$ cat config.mk
export PLATFORM = ihp-sg13g2
export DESIGN_NAME = alu181_seq16
export DESIGN_NICKNAME = d
export VERILOG_FILES = /design/src/rtl/alu181_seq16.sv
export SDC_FILE = /design/constraint.sdc
export NUM_CORES = 1
export LEC_CHECK = 0
export ABC_CLOCK_PERIOD_IN_PS = 1450
export BUFFER_PORTS_ARGS = -buffer_cell sg13g2_buf_2
export CORE_UTILIZATION = 53
export CTS_BUF_LIST = sg13g2_buf_8
export CTS_CLUSTER_SIZE = 7
export DETAILED_ROUTE_END_ITERATION = 10
export PLACE_DENSITY_LB_ADDON = 0.15
export SLEW_MARGIN = 15
export SYNTH_ARGS = -nofsm -noshare
export SYNTH_HDL_FRONTEND = slang
export SYNTH_SLANG_ARGS = --single-unit
$ cat constraint.sdc
create_clock -name clk -period 1.45 [get_ports clk]
set_input_delay 0.0725 -clock clk [delete_from_list [all_inputs] [get_ports clk]]
set_output_delay 0.0725 -clock clk [all_outputs]
set_load 0.02 [all_outputs]
$ cat src/rtl/alu181_seq16.sv
// Nibble-serial sequencer for an external 74181-style ALU: feeds NIB nibbles LSB-first
// and assembles the W-bit result. Optional zero flag: define ALU_SEQ_ZERO_FLAG_EN.
module alu181_seq16 #(
  parameter int NIB = 4
) (
  input  logic               clk,
  input  logic               rst,
  input  logic               start,
  input  logic [3:0]         op_s,
  input  logic               op_m,
  input  logic               cin,
  input  logic [4*NIB-1:0]   a,
  input  logic [4*NIB-1:0]   b,
  output logic               busy,
  output logic               done,
  output logic [4*NIB-1:0]   result,
  output logic               cout,
  output logic               zero,
  output logic [3:0]         alu_a,
  output logic [3:0]         alu_b,
  output logic [3:0]         alu_s,
  output logic               alu_m,
  output logic               alu_cn_n,
  input  logic [3:0]         alu_f,
  input  logic               alu_cout_n,
  output logic [1:0]         dbg_state
);
  // Handshake: a start seen at a rising edge while busy=0 (IDLE or DONE) is accepted;
  // start while busy=1 is dropped. done pulses for one cycle; result/cout then hold.
  localparam int W  = 4 * NIB;
  localparam int IW = (NIB > 1) ? $clog2(NIB) : 1;

  typedef enum logic [1:0] {S_IDLE = 2'd0, S_RUN = 2'd1, S_DONE = 2'd2} state_t;

  state_t state_q, state_d;
  logic [IW-1:0] idx_q, idx_d;
  logic [W-1:0]  a_q, a_d, b_q, b_d, result_q, result_d;
  logic [3:0]    s_q, s_d;
  logic          m_q, m_d, carry_q, carry_d, cout_q, cout_d;
  logic          capture, last;

  assign capture = start && (state_q != S_RUN);
  assign last    = (idx_q == IW'(NIB - 1));

  always_ff @(posedge clk or posedge rst) begin
    if (rst) state_q <= S_IDLE;
    else     state_q <= state_d;
  end

  always_comb begin
    state_d = state_q;
    case (state_q)
      S_IDLE:  if (start) state_d = S_RUN;
      S_RUN:   if (last)  state_d = S_DONE;
      S_DONE:  state_d = start ? S_RUN : S_IDLE;
      default: state_d = S_IDLE;
    endcase
  end

  always_comb begin
    busy      = (state_q == S_RUN);
    done      = (state_q == S_DONE);
    dbg_state = state_q;
    alu_a     = 4'h0;
    alu_b     = 4'h0;
    alu_s     = 4'h0;
    alu_m     = 1'b0;
    alu_cn_n  = 1'b1;
    if (state_q == S_RUN) begin
      alu_a    = a_q[{idx_q, 2'b00} +: 4];
      alu_b    = b_q[{idx_q, 2'b00} +: 4];
      alu_s    = s_q;
      alu_m    = m_q;
      alu_cn_n = ~carry_q;
    end
  end

  always_comb begin
    idx_d    = idx_q;
    a_d      = a_q;
    b_d      = b_q;
    s_d      = s_q;
    m_d      = m_q;
    carry_d  = carry_q;
    result_d = result_q;
    cout_d   = cout_q;
    if (capture) begin
      a_d     = a;
      b_d     = b;
      s_d     = op_s;
      m_d     = op_m;
      carry_d = cin;
      idx_d   = '0;
    end else if (state_q == S_RUN) begin
      result_d[{idx_q, 2'b00} +: 4] = alu_f;
      // Logic mode never ripples, so the carry chain is frozen.
      if (!m_q) carry_d = ~alu_cout_n;
      idx_d = last ? '0 : idx_q + 1'b1;
      if (last) cout_d = m_q ? 1'b0 : ~alu_cout_n;
    end
  end

  always_ff @(posedge clk or posedge rst) begin
    if (rst) begin
      idx_q    <= '0;
      a_q      <= '0;
      b_q      <= '0;
      s_q      <= 4'h0;
      m_q      <= 1'b0;
      carry_q  <= 1'b0;
      result_q <= '0;
      cout_q   <= 1'b0;
    end else begin
      idx_q    <= idx_d;
      a_q      <= a_d;
      b_q      <= b_d;
      s_q      <= s_d;
      m_q      <= m_d;
      carry_q  <= carry_d;
      result_q <= result_d;
      cout_q   <= cout_d;
    end
  end

  assign result = result_q;
  assign cout   = cout_q;

`ifdef ALU_SEQ_ZERO_FLAG_EN
  logic zero_q, zero_d;

  always_comb begin
    zero_d = zero_q;
    if ((state_q == S_RUN) && last) zero_d = (result_d == '0);
  end

  always_ff @(posedge clk or posedge rst) begin
    if (rst) zero_q <= 1'b0;
    else     zero_q <= zero_d;
  end

  assign zero = zero_q;
`else
  assign zero = 1'b0;
`endif

endmodule

==> run metrics, run 1 <==
GRT Overall Usage 0.0694; initial drt markers 74; via-per-instance ratio 5.67; Setup CP Type flip-flop to output port; synth top area cells dfrbpq_1 61%, mux2_1 21%, mux4_1 6.5%, and2_1 2.5%, buf_8 2.5%; first-pass GRT wire length 12,000 um; slowest stage delay, CP 0.32 ns; Layout Nets 324; Ports 82; Final ANT Viol Nets 0; vias 1,592; die area 16,700 um^2; Routed Wire Length 7990 um; Comb power frac 0.318; vias in the first global route 1,805; syn nets 214; Hold WS 0.0414 ns; Clock transition at path regs 0.03 ns; Max H-tree Level 4; CP top delay family buffers and inverters; internal power 5.50 mW; DRC viols 0; Yosys Warn Count 1; Slew Limit Headroom 0.884; Num Clock Sinks 59; chip width 129 um; Placed Instance Area 5440 um^2; n_taps 0; area grow syn2layout 24.7%; Achievable Freq 0.762 GHz; CTS tree built; number of diodes 0; worst slew pin tran 0.292 ns; CTS root buffer buf_8; Psw 1.75 mW; RD Place Congestion 0.526; share of layout cells above drive strength 1 0.388; PostCTS Resize Cnt 0; crit-path cells buf_2, mux4_1, and2_1, buf_2; failing checks fanout limit; setup TNS 0 ns; Yosys top cell by area dfrbpq_1; Design Area, Final 5870 um^2; Worst setup EP type output port; Max clock buf depth 2; number of CTS-inserted buffers 17; commonest non-fill, non-tap cell in the layout buf_2; cell leakage power 215 nW; worst min-delay path class input pin to flip-flop; mean post-synth cell area 28.0 um^2; switching share of power 0.242; Final Max Slew Viols 0; starting density of the core 0.554; Synth Cell Area 4710 um^2; element type at the critical path start flip-flop; Finished Layout Cells 281; setup violators final 0; pwr dens 1240 nW/um^2; Mapped Cells 168; CP Buf/Inv Count 2; initial antenna violation count 0; Clk Latency, worst-skew pair 0.22 ns; core footprint 8490 um^2; Pwr Total 7.26 mW; dpl cells 259; DRT Pass-1 Iters 4; Core Rows 24; most frequent cells in the layout 87 x buf_2, 59 x dfrbpq_1, 55 x mux2_1, 17 x buf_8; Yosys top cell area share 0.614; Fin. Hold Viols 0; max-fanout violation count 1; Tcrit/Tclk final 0.905; Worst path most repeated cell buf_2; Max-cap violations 0; Clk pwr share 0.182; fillcell total 362; pin count of the biggest net entering global routing 17; IO Port Bufs 80; die height 129 um; status finished, violations left; Post-CTS Setup Inserts 0; distinct cell type count after synthesis 22; DP Wirelength 6330 um; Final min period 1.31 ns; RSZ-0062 raised after global routing no; GR Overflow Total 0; Avg WL per Cell 28.4 um; Slowest-stage cell, CP dfrbpq_1; Setup Skew 0.00138 ns; Critical Path RT 1.38 ns; #FFs+latches synth 59; Seq/Total Area, Yosys 0.614; worst-path fanout max 8; Max VDD drop 0.0139 V; Flop pwr share 0.500; WP data arrival 1.24 ns; Post-CTS Hold Fix Bufs 0
-- stage by stage --
step | util | setup slack [ns]
floorplan | - | 0.135
global placement | 0.641 | 0.369
detailed placement | 0.641 | 0.328
CTS | 0.691 | 0.111
global route | 0.691 | 0.0524
finish | 0.691 | 0.137
-- worst paths after layout --
path / slack [ns] / cells past startpoint / from / endpoint
worst max register to register: 0.35 / 5 / dbg_state[1] / b_q[10]
worst max-delay path: 0.14 / 4 / idx_q[0] / alu_b[1]
worst min register to register: 0.31 / 1 / result[3] / result[3]
min in group asynchronous: 0.14 / 2 / rst / b_q[6]
worst min-delay path: 0.04 / 2 / b[12] / b_q[12]
max in group asynchronous: 0.83 / 4 / rst / a_q[5]
-- area by class of cell --
class	instances	area, um^2	share of cell area
clock buffers	17	401	0.0683
clock inverters	5	27.2	0.00464
inverters	4	34.5	0.00587
multi-input cells	95	1630	0.277
flip-flops and latches	59	2890	0.492
tie cells	1	7.26	0.00124
repair buffers	100	884	0.151
-- layer usage --
layer / share of wire / routed length (um) / vias up / GRT usage
Metal4: 0.0041 / 33 / 0 / 0
Metal2: 0.57 / 4570 / 705 / 0.182
Metal3: 0.42 / 3380 / 4 / 0.105
Metal1: - / - / 883 / -
Metal5: 0 / 0 / - / 0
-- cell families (layout without fill, tap and decap cells) --
family / after synthesis / count (layout) / synth area share
multiplexers: 63 / 63 / 0.277
buffers and inverters: 13 / 126 / 0.0393
flip-flops: 59 / 59 / 0.614
AND/OR/NAND/NOR: 30 / 30 / 0.0647
AO/OA/AOI/OAI: 2 / 2 / 0.00385
other: 1 / 1 / 0.00154
-- sequential cells by signal, indices dropped and copies added (netlist names) --
| signal | flops |
|---|---|
| cout | 1 |
| a_q | 16 |
| result | 16 |
| idx_q | 2 |
| dbg_state | 2 |
| s_q | 4 |
| m_q | 1 |
| carry_q | 1 |
| b_q | 16 |
-- synthesized netlist by cell type (all sizes together) --
| library cell | n |
|---|---|
| nand4 | 1 |
| or3 | 1 |
| nor2b | 1 |
| nand3 | 3 |
| tielo | 1 |
| nand2 | 3 |
| nor2 | 1 |
| a21oi | 1 |
| buf | 9 |
| inv | 4 |
| and2 | 13 |
| mux4 | 8 |
| mux2 | 55 |
| o21ai | 1 |
| nand3b | 2 |
| nand2b | 1 |
| dfrbpq | 59 |
| nor3 | 4 |
-- power groups by stage --
stage               Clock [mW]  Combinational, mW  Sequential, mW
finish                    1.32               2.31            3.63
global route              1.40               2.48            3.71
CTS                       1.33               2.35            3.65
detailed placement           0               2.35            3.66
global placement             0               2.32            3.66
floorplan                    0               1.64            3.69
No activity file was read; power rests on OpenSTA's default activity.
==> run 2: changes to the inputs <==
--- a/config.mk
+++ b/config.mk
@@ -5,6 +5,7 @@
 export SDC_FILE = /design/constraint.sdc
 export NUM_CORES = 1
 export LEC_CHECK = 0
+export ABC_AREA = 1
 export ABC_CLOCK_PERIOD_IN_PS = 1450
 export BUFFER_PORTS_ARGS = -buffer_cell sg13g2_buf_2
 export CORE_UTILIZATION = 53
==> run 2 against run 1 <==
Effect of this change:
- the flow still finishes with violations (fanout limit)
- largest cell class unchanged
- worst hold slack got worse by 0.0098 ns
- power fell by 4.4%
- maximum frequency rose by 3.7%
- sequential power decreased by 3%
- synthesized cell count up 60%
- flip-flop and latch count did not move
==> run metrics, run 2 <==
commonest cells in the netlist 59 x dfrbpq_1, 42 x nor2_1, 37 x nand2_1; initial drt markers 125 (+69%); GRT Overall Usage 0.0804 (+0.0110); CTS tree built; internal power 4.99 mW (-9.4%); Psw 1.95 mW (+11%); number of diodes 0 (unchanged); starting density of the core 0.561 (+0.00621); CP top delay family simple AND/OR/NAND/NOR gates; Layout Nets 431 (+33%); Final Max Slew Viols 0 (unchanged); cell leakage power 204 nW (-5.1%); pwr dens 1160 nW/um^2 (-6.6%); Worst path most repeated cell nor2_1; Max-cap violations 0 (unchanged); Achievable Freq 0.790 GHz (+3.7%); fillcell total 402 (+11%); commonest non-fill, non-tap cell in the layout buf_2; Ports 82 (unchanged); Critical Path RT 1.38 ns (about the same); distinct cell type count after synthesis 18 (-18%); Final min period 1.27 ns (-0.0469 ns); Metal4 usage 0.00110 (+0.00110); Fin. Hold Viols 0 (unchanged); core footprint 8580 um^2 (+1.0%); Setup CP Type flip-flop to output port; most frequent cells in the layout 85 x buf_2, 59 x dfrbpq_1, 42 x nor2_1, 37 x nand2_1, 33 x inv_1; DRC viols 0 (unchanged); vias 2,115 (+33%); syn nets 314 (+47%); Clock transition at path regs 0.03 ns (about the same); setup violators final 0 (unchanged); die area 17,000 um^2 (+1.6%); GR Overflow Total 0 (unchanged); PostCTS Resize Cnt 0 (unchanged); DP Wirelength 7520 um (+19%); Routed Wire Length 9470 um (+19%); IO Port Bufs 80 (unchanged); ys flop type dfrbpq_1; first-pass GRT wire length 14,800 um (+24%); Mapped Cells 268 (+60%); Yosys top cell area share 0.601 (-0.0130); Max VDD drop 0.0122 V (-12%); Final ANT Viol Nets 0 (unchanged); n_taps 0 (unchanged); Tcrit/Tclk final 0.873 (-0.0324); Placed Instance Area 5580 um^2 (+2.5%); Seq/Total Area, Yosys 0.601 (-0.0130); element type at the critical path start flip-flop; Max clock buf depth 2 (unchanged); vias in the first global route 2,282 (+26%); number of CTS-inserted buffers 17 (unchanged); Clk Latency, worst-skew pair 0.22 ns (about the same); area grow syn2layout 24.9%; Comb power frac 0.306 (-0.012); setup TNS 0 ns (unchanged); R2R cell count 7 (+2); Setup Skew 0.00135 ns (-0.0000329 ns); Design Area, Final 6010 um^2 (+2.3%); Yosys top cell by area dfrbpq_1; RSZ-0062 raised after global routing no; Metal2 usage 0.208 (+0.0258); Flop pwr share 0.505 (+0.005); most frequent cell after synthesis dfrbpq_1; worst-path fanout max 6 (-2); CTS root buffer buf_8; Slowest-stage cell, CP dfrbpq_1; WP data arrival 1.19 ns (-0.05 ns); status finished, violations left; hold depth 3 (+1); RD Place Congestion 0.512 (-2.8%); Num Clock Sinks 59 (unchanged); worst min-delay path class input pin to flip-flop; Worst path depth 7 (+3); Finished Layout Cells 388 (+38%); Clk pwr share 0.188 (+0.006); #FFs+latches synth 59 (unchanged); synth top area cells dfrbpq_1 60%, mux2_1 7.2%, nor2_1 6.3%, o21ai_1 6.0%, nand2_1 5.6%; slowest stage delay, CP 0.24 ns (-0.08 ns); initial antenna violation count 0 (unchanged); Synth Cell Area 4810 um^2 (+2.2%); Post-CTS Hold Fix Bufs 0 (unchanged); worst slew pin tran 0.246 ns (-0.0454 ns); Worst setup EP type output port; Yosys Warn Count 1 (unchanged); mean post-synth cell area 17.9 um^2 (-36%); pin count of the biggest net entering global routing 17 (unchanged); via-per-instance ratio 5.45 (-3.8%); Max H-tree Level 4 (unchanged); failing checks fanout limit; switching share of power 0.281 (+0.0394); Avg WL per Cell 24.4 um (-14%); crit-path cells nor2_2, buf_1, nand2_1, o21ai_1, nor2_1, nor2_1, buf_2; DRT Pass-1 Iters 4 (unchanged); Post-CTS Setup Inserts 0 (unchanged); grt Metal3 use 0.123 (+0.0188); max-fanout violation count 1 (unchanged); CP Buf/Inv Count 2 (unchanged); Slew Limit Headroom 0.902 (+0.0181); chip width 130 um (+0.78%); share of layout cells above drive strength 1 0.294 (-0.0941); Core Rows 24 (unchanged); die height 130 um (+0.78%); dpl cells 366 (+41%); gr busiest metal Metal2
[run 2: cell count changes in the layout (fill, tap and decap cells not counted), sizes merged, moves of 2 or more]
cell	before	now
a21oi	1	23
and2	13	0
buf	117	125
inv	9	35
mux2	55	19
mux4	8	0
nand2	3	43
nand3b	2	0
nor2	1	45
nor2b	1	3
nor3	4	0
o21ai	1	32
[run 2: layout make-up]
cell class                 instances  area, um^2  area share
sequential                        59        2890       0.481
timing repair buffer             108         938       0.156
multi-input combinational        168        1570       0.262
clock inverter                     5        27.2     0.00453
tie                                1        7.26     0.00121
inverter                          30         167      0.0278
clock buffer                      17         401      0.0668
[run 2: logic make-up (layout without fill, tap and decap cells)]
| group | count (synthesis) | count (layout) | share of synthesized area |
|---|---|---|---|
| AO/OA/AOI/OAI | 55 | 55 | 0.104 |
| buffers and inverters | 40 | 160 | 0.0702 |
| flip-flops | 59 | 59 | 0.601 |
| multiplexers | 19 | 19 | 0.0717 |
| other | 1 | 1 | 0.00151 |
| AND/OR/NAND/NOR | 94 | 94 | 0.152 |
[run 2: worst min-delay path: stages]
cell and delay, ns:
buf_2 0.05, nor2_1 0.03, a21oi_1 0.03
[run 2: worst paths after layout]
check | slack [ns] | end | from
max reg2reg | 0.42 | a_q[5] | dbg_state[0]
max in group asynchronous | 0.89 | a_q[3] | rst
min in group asynchronous | 0.17 | result[1] | rst
max | 0.18 | alu_b[2] | idx_q[0]
min reg2reg | 0.29 | result[3] | result[3]
min | 0.03 | a_q[5] | a[5]
[run 2: through the flow]
stage	util	setup slack (ns)	power, mW	hold slack, ns
floorplan	-	0.135	4.93	0.187
CTS	0.700	0.168	6.99	0.0200
global placement	0.650	0.431	5.61	0.250
global route	0.700	0.0468	7.32	0.0128
detailed placement	0.650	0.405	5.66	0.254
finish	0.700	0.184	6.94	0.0316
[run 2: power groups by stage]
stage | Sequential (mW) | Combinational (mW) | Clock (mW)
after CTS | 3.51 | 2.15 | 1.33
after floorplan | 3.59 | 1.34 | 0
after detailed placement | 3.53 | 2.14 | 0
after global placement | 3.51 | 2.11 | 0
after global routing | 3.56 | 2.36 | 1.40
final | 3.51 | 2.12 | 1.31
[run 2: layer usage]
layer	vias to the layer above	part of all wire	routed length (um)
Metal1	1145	-	-
Metal4	0	0.010	97
Metal5	-	0	0
Metal3	22	0.43	4090
Metal2	948	0.56	5280
==> run 3: changes to the inputs <==
--- a/config.mk
+++ b/config.mk
@@ -12,7 +12,7 @@
 export CTS_BUF_LIST = sg13g2_buf_8
 export CTS_CLUSTER_SIZE = 7
 export DETAILED_ROUTE_END_ITERATION = 10
-export PLACE_DENSITY_LB_ADDON = 0.15
+export PLACE_DENSITY = 0.82
 export SLEW_MARGIN = 15
 export SYNTH_ARGS = -nofsm -noshare
 export SYNTH_HDL_FRONTEND = slang
==> run 3 against run 2 <==
Effect of this change:
- power up 0.20%
- setup slack better by 0.017 ns
- sequential power hardly changed
- global-route usage about the same
- first-iteration DRC count up 41%
- final cell count is 0.52% lower
- maximum frequency grew 1.4%
- the run still ends with fanout limit unresolved
- critical endpoint is now alu_b[3]
- worst hold slack lost 0.0023 ns
- via count decreased by 0.80%
- critical path depth increased by 1
- highest routed layer unchanged
- die area stayed put
==> run metrics, run 3 (synthesized netlist as in run 2, its figures left out) <==
PostCTS Resize Cnt 0 (unchanged); Slew Limit Headroom 0.913 (+0.0117); number of diodes 0 (unchanged); IO Port Bufs 80 (unchanged); Setup Skew 0.00262 ns (+0.00127 ns); via-per-instance ratio 5.44 (-0.29%); DP Wirelength 7580 um (+0.75%); Final ANT Viol Nets 0 (unchanged); Max VDD drop 0.0165 V (+36%); Achievable Freq 0.801 GHz (+1.4%); Clk Latency, worst-skew pair 0.22 ns (about the same); vias 2,098 (-0.80%); Multi-input gate area 1570 um^2 (unchanged); commonest non-fill, non-tap cell in the layout buf_2; CTS root buffer buf_8; worst-path fanout max 6 (unchanged); DRT Pass-1 Iters 4 (unchanged); worst slew pin tran 0.217 ns (-0.0295 ns); R2R cell count 5 (-2); share of layout cells above drive strength 1 0.293 (-0.00107); Post-CTS Setup Inserts 0 (unchanged); GR Overflow Total 0 (unchanged); Worst setup EP type output port; Clock transition at path regs 0.03 ns (about the same); RD Place Congestion 0.548 (+7.0%); pwr dens 1160 nW/um^2 (+0.48%); initial drt markers 176 (+41%); WP data arrival 1.18 ns (about the same); Max H-tree Level 4 (unchanged); Final Max Slew Viols 0 (unchanged); Max clock buf depth 2 (unchanged); RSZ-0062 raised after global routing no; die height 130 um (unchanged); Storage cell area 2890 um^2 (unchanged); hold depth 3 (unchanged); Setup CP Type flip-flop to output port; starting density of the core 0.561 (unchanged); Layout Nets 429 (-0.46%); most frequent cells in the layout 84 x buf_2, 59 x dfrbpq_1, 42 x nor2_1, 37 x nand2_1, 33 x inv_1; vias in the first global route 2,217 (-2.8%); Ports 82 (unchanged); DRC viols 0 (unchanged); setup TNS 0 ns (unchanged); worst min-delay path class input pin to flip-flop; Finished Layout Cells 386 (-0.52%); pin count of the biggest net entering global routing 17 (unchanged); status finished, violations left; Max-cap violations 0 (unchanged); chip width 130 um (unchanged); Critical Path RT 1.38 ns (about the same); Core Rows 24 (unchanged); Routed Wire Length 9520 um (+0.50%); initial antenna violation count 0 (unchanged); CTS tree built; dpl cells 364 (-0.55%); element type at the critical path start flip-flop; Post-CTS Hold Fix Bufs 0 (unchanged); Final min period 1.25 ns (-0.0170 ns); core footprint 8580 um^2 (unchanged); first-pass GRT wire length 14,700 um (-0.92%); number of CTS-inserted buffers 17 (unchanged); setup violators final 0 (unchanged); Num Clock Sinks 59 (unchanged); die area 17,000 um^2 (unchanged); Avg WL per Cell 24.7 um (+1.0%); max-fanout violation count 1 (unchanged); Tcrit/Tclk final 0.861 (-0.0117); failing checks fanout limit; fillcell total 411 (+2.2%); GRT Overall Usage 0.0801 (-0.000354); cell leakage power 203 nW (-0.53%); n_taps 0 (unchanged); area grow syn2layout 24.5%; Fin. Hold Viols 0 (unchanged)
run 3: final timing paths:
kind | from | slack, ns | end
worst max-delay path | idx_q[1] | 0.20 | alu_b[3]
worst max register to register | dbg_state[0] | 0.38 | a_q[10]
min in group asynchronous | rst | 0.20 | s_q[3]
max in group asynchronous | rst | 0.80 | b_q[4]
worst min register to register | result[5] | 0.29 | result[5]
worst min-delay path | a[14] | 0.03 | a_q[14]
run 3: cell type report:
type                       instances  area share
inverter                          30      0.0279
tie                                1     0.00121
timing repair buffer             106       0.154
multi-input combinational        168       0.263
clock buffer                      17      0.0669
sequential                        59       0.483
clock inverter                     5     0.00454
run 3: critical path, stage by stage (launching register included):
cell and delay [ns]:
dfrbpq_1 0.22, inv_1 0.08, nor2_2 0.15, buf_1 0.16, nand2_1 0.07, o21ai_1 0.05, nor2_1 0.05, nor2_1 0.06
buf_2 0.11
run 3: power by group:
part | internal, mW | switching, mW | total (mW)
logic | 0.857 | 1.26 | 2.12
registers | 3.27 | 0.245 | 3.51
clock network | 0.860 | 0.465 | 1.32
run 3: routing by layer:
metal / vias to the layer above / wire [um] / global-route usage
Metal2: 926 / 5500 / 0.219
Metal1: 1139 / - / -
Metal4: 0 / 156 / 0.000548
Metal3: 33 / 3860 / 0.114
Metal5: - / 0 / 0
run 3: through the flow:
step / total power [mW] / setup WS [ns] / hold WS (ns) / utilization / area, um^2
6_report: 6.95 / 0.201 / 0.0293 / 0.698 / 5990
4_1_cts: 7.00 / 0.206 / 0.0164 / 0.698 / 5990
3_3_place_gp: 5.59 / 0.455 / 0.249 / 0.648 / 5560
3_5_place_dp: 5.66 / 0.392 / 0.251 / 0.648 / 5560
2_1_floorplan: 4.93 / 0.135 / 0.187 / - / 4810
5_1_grt: 7.33 / 0.0808 / 0.00642 / 0.698 / 5990
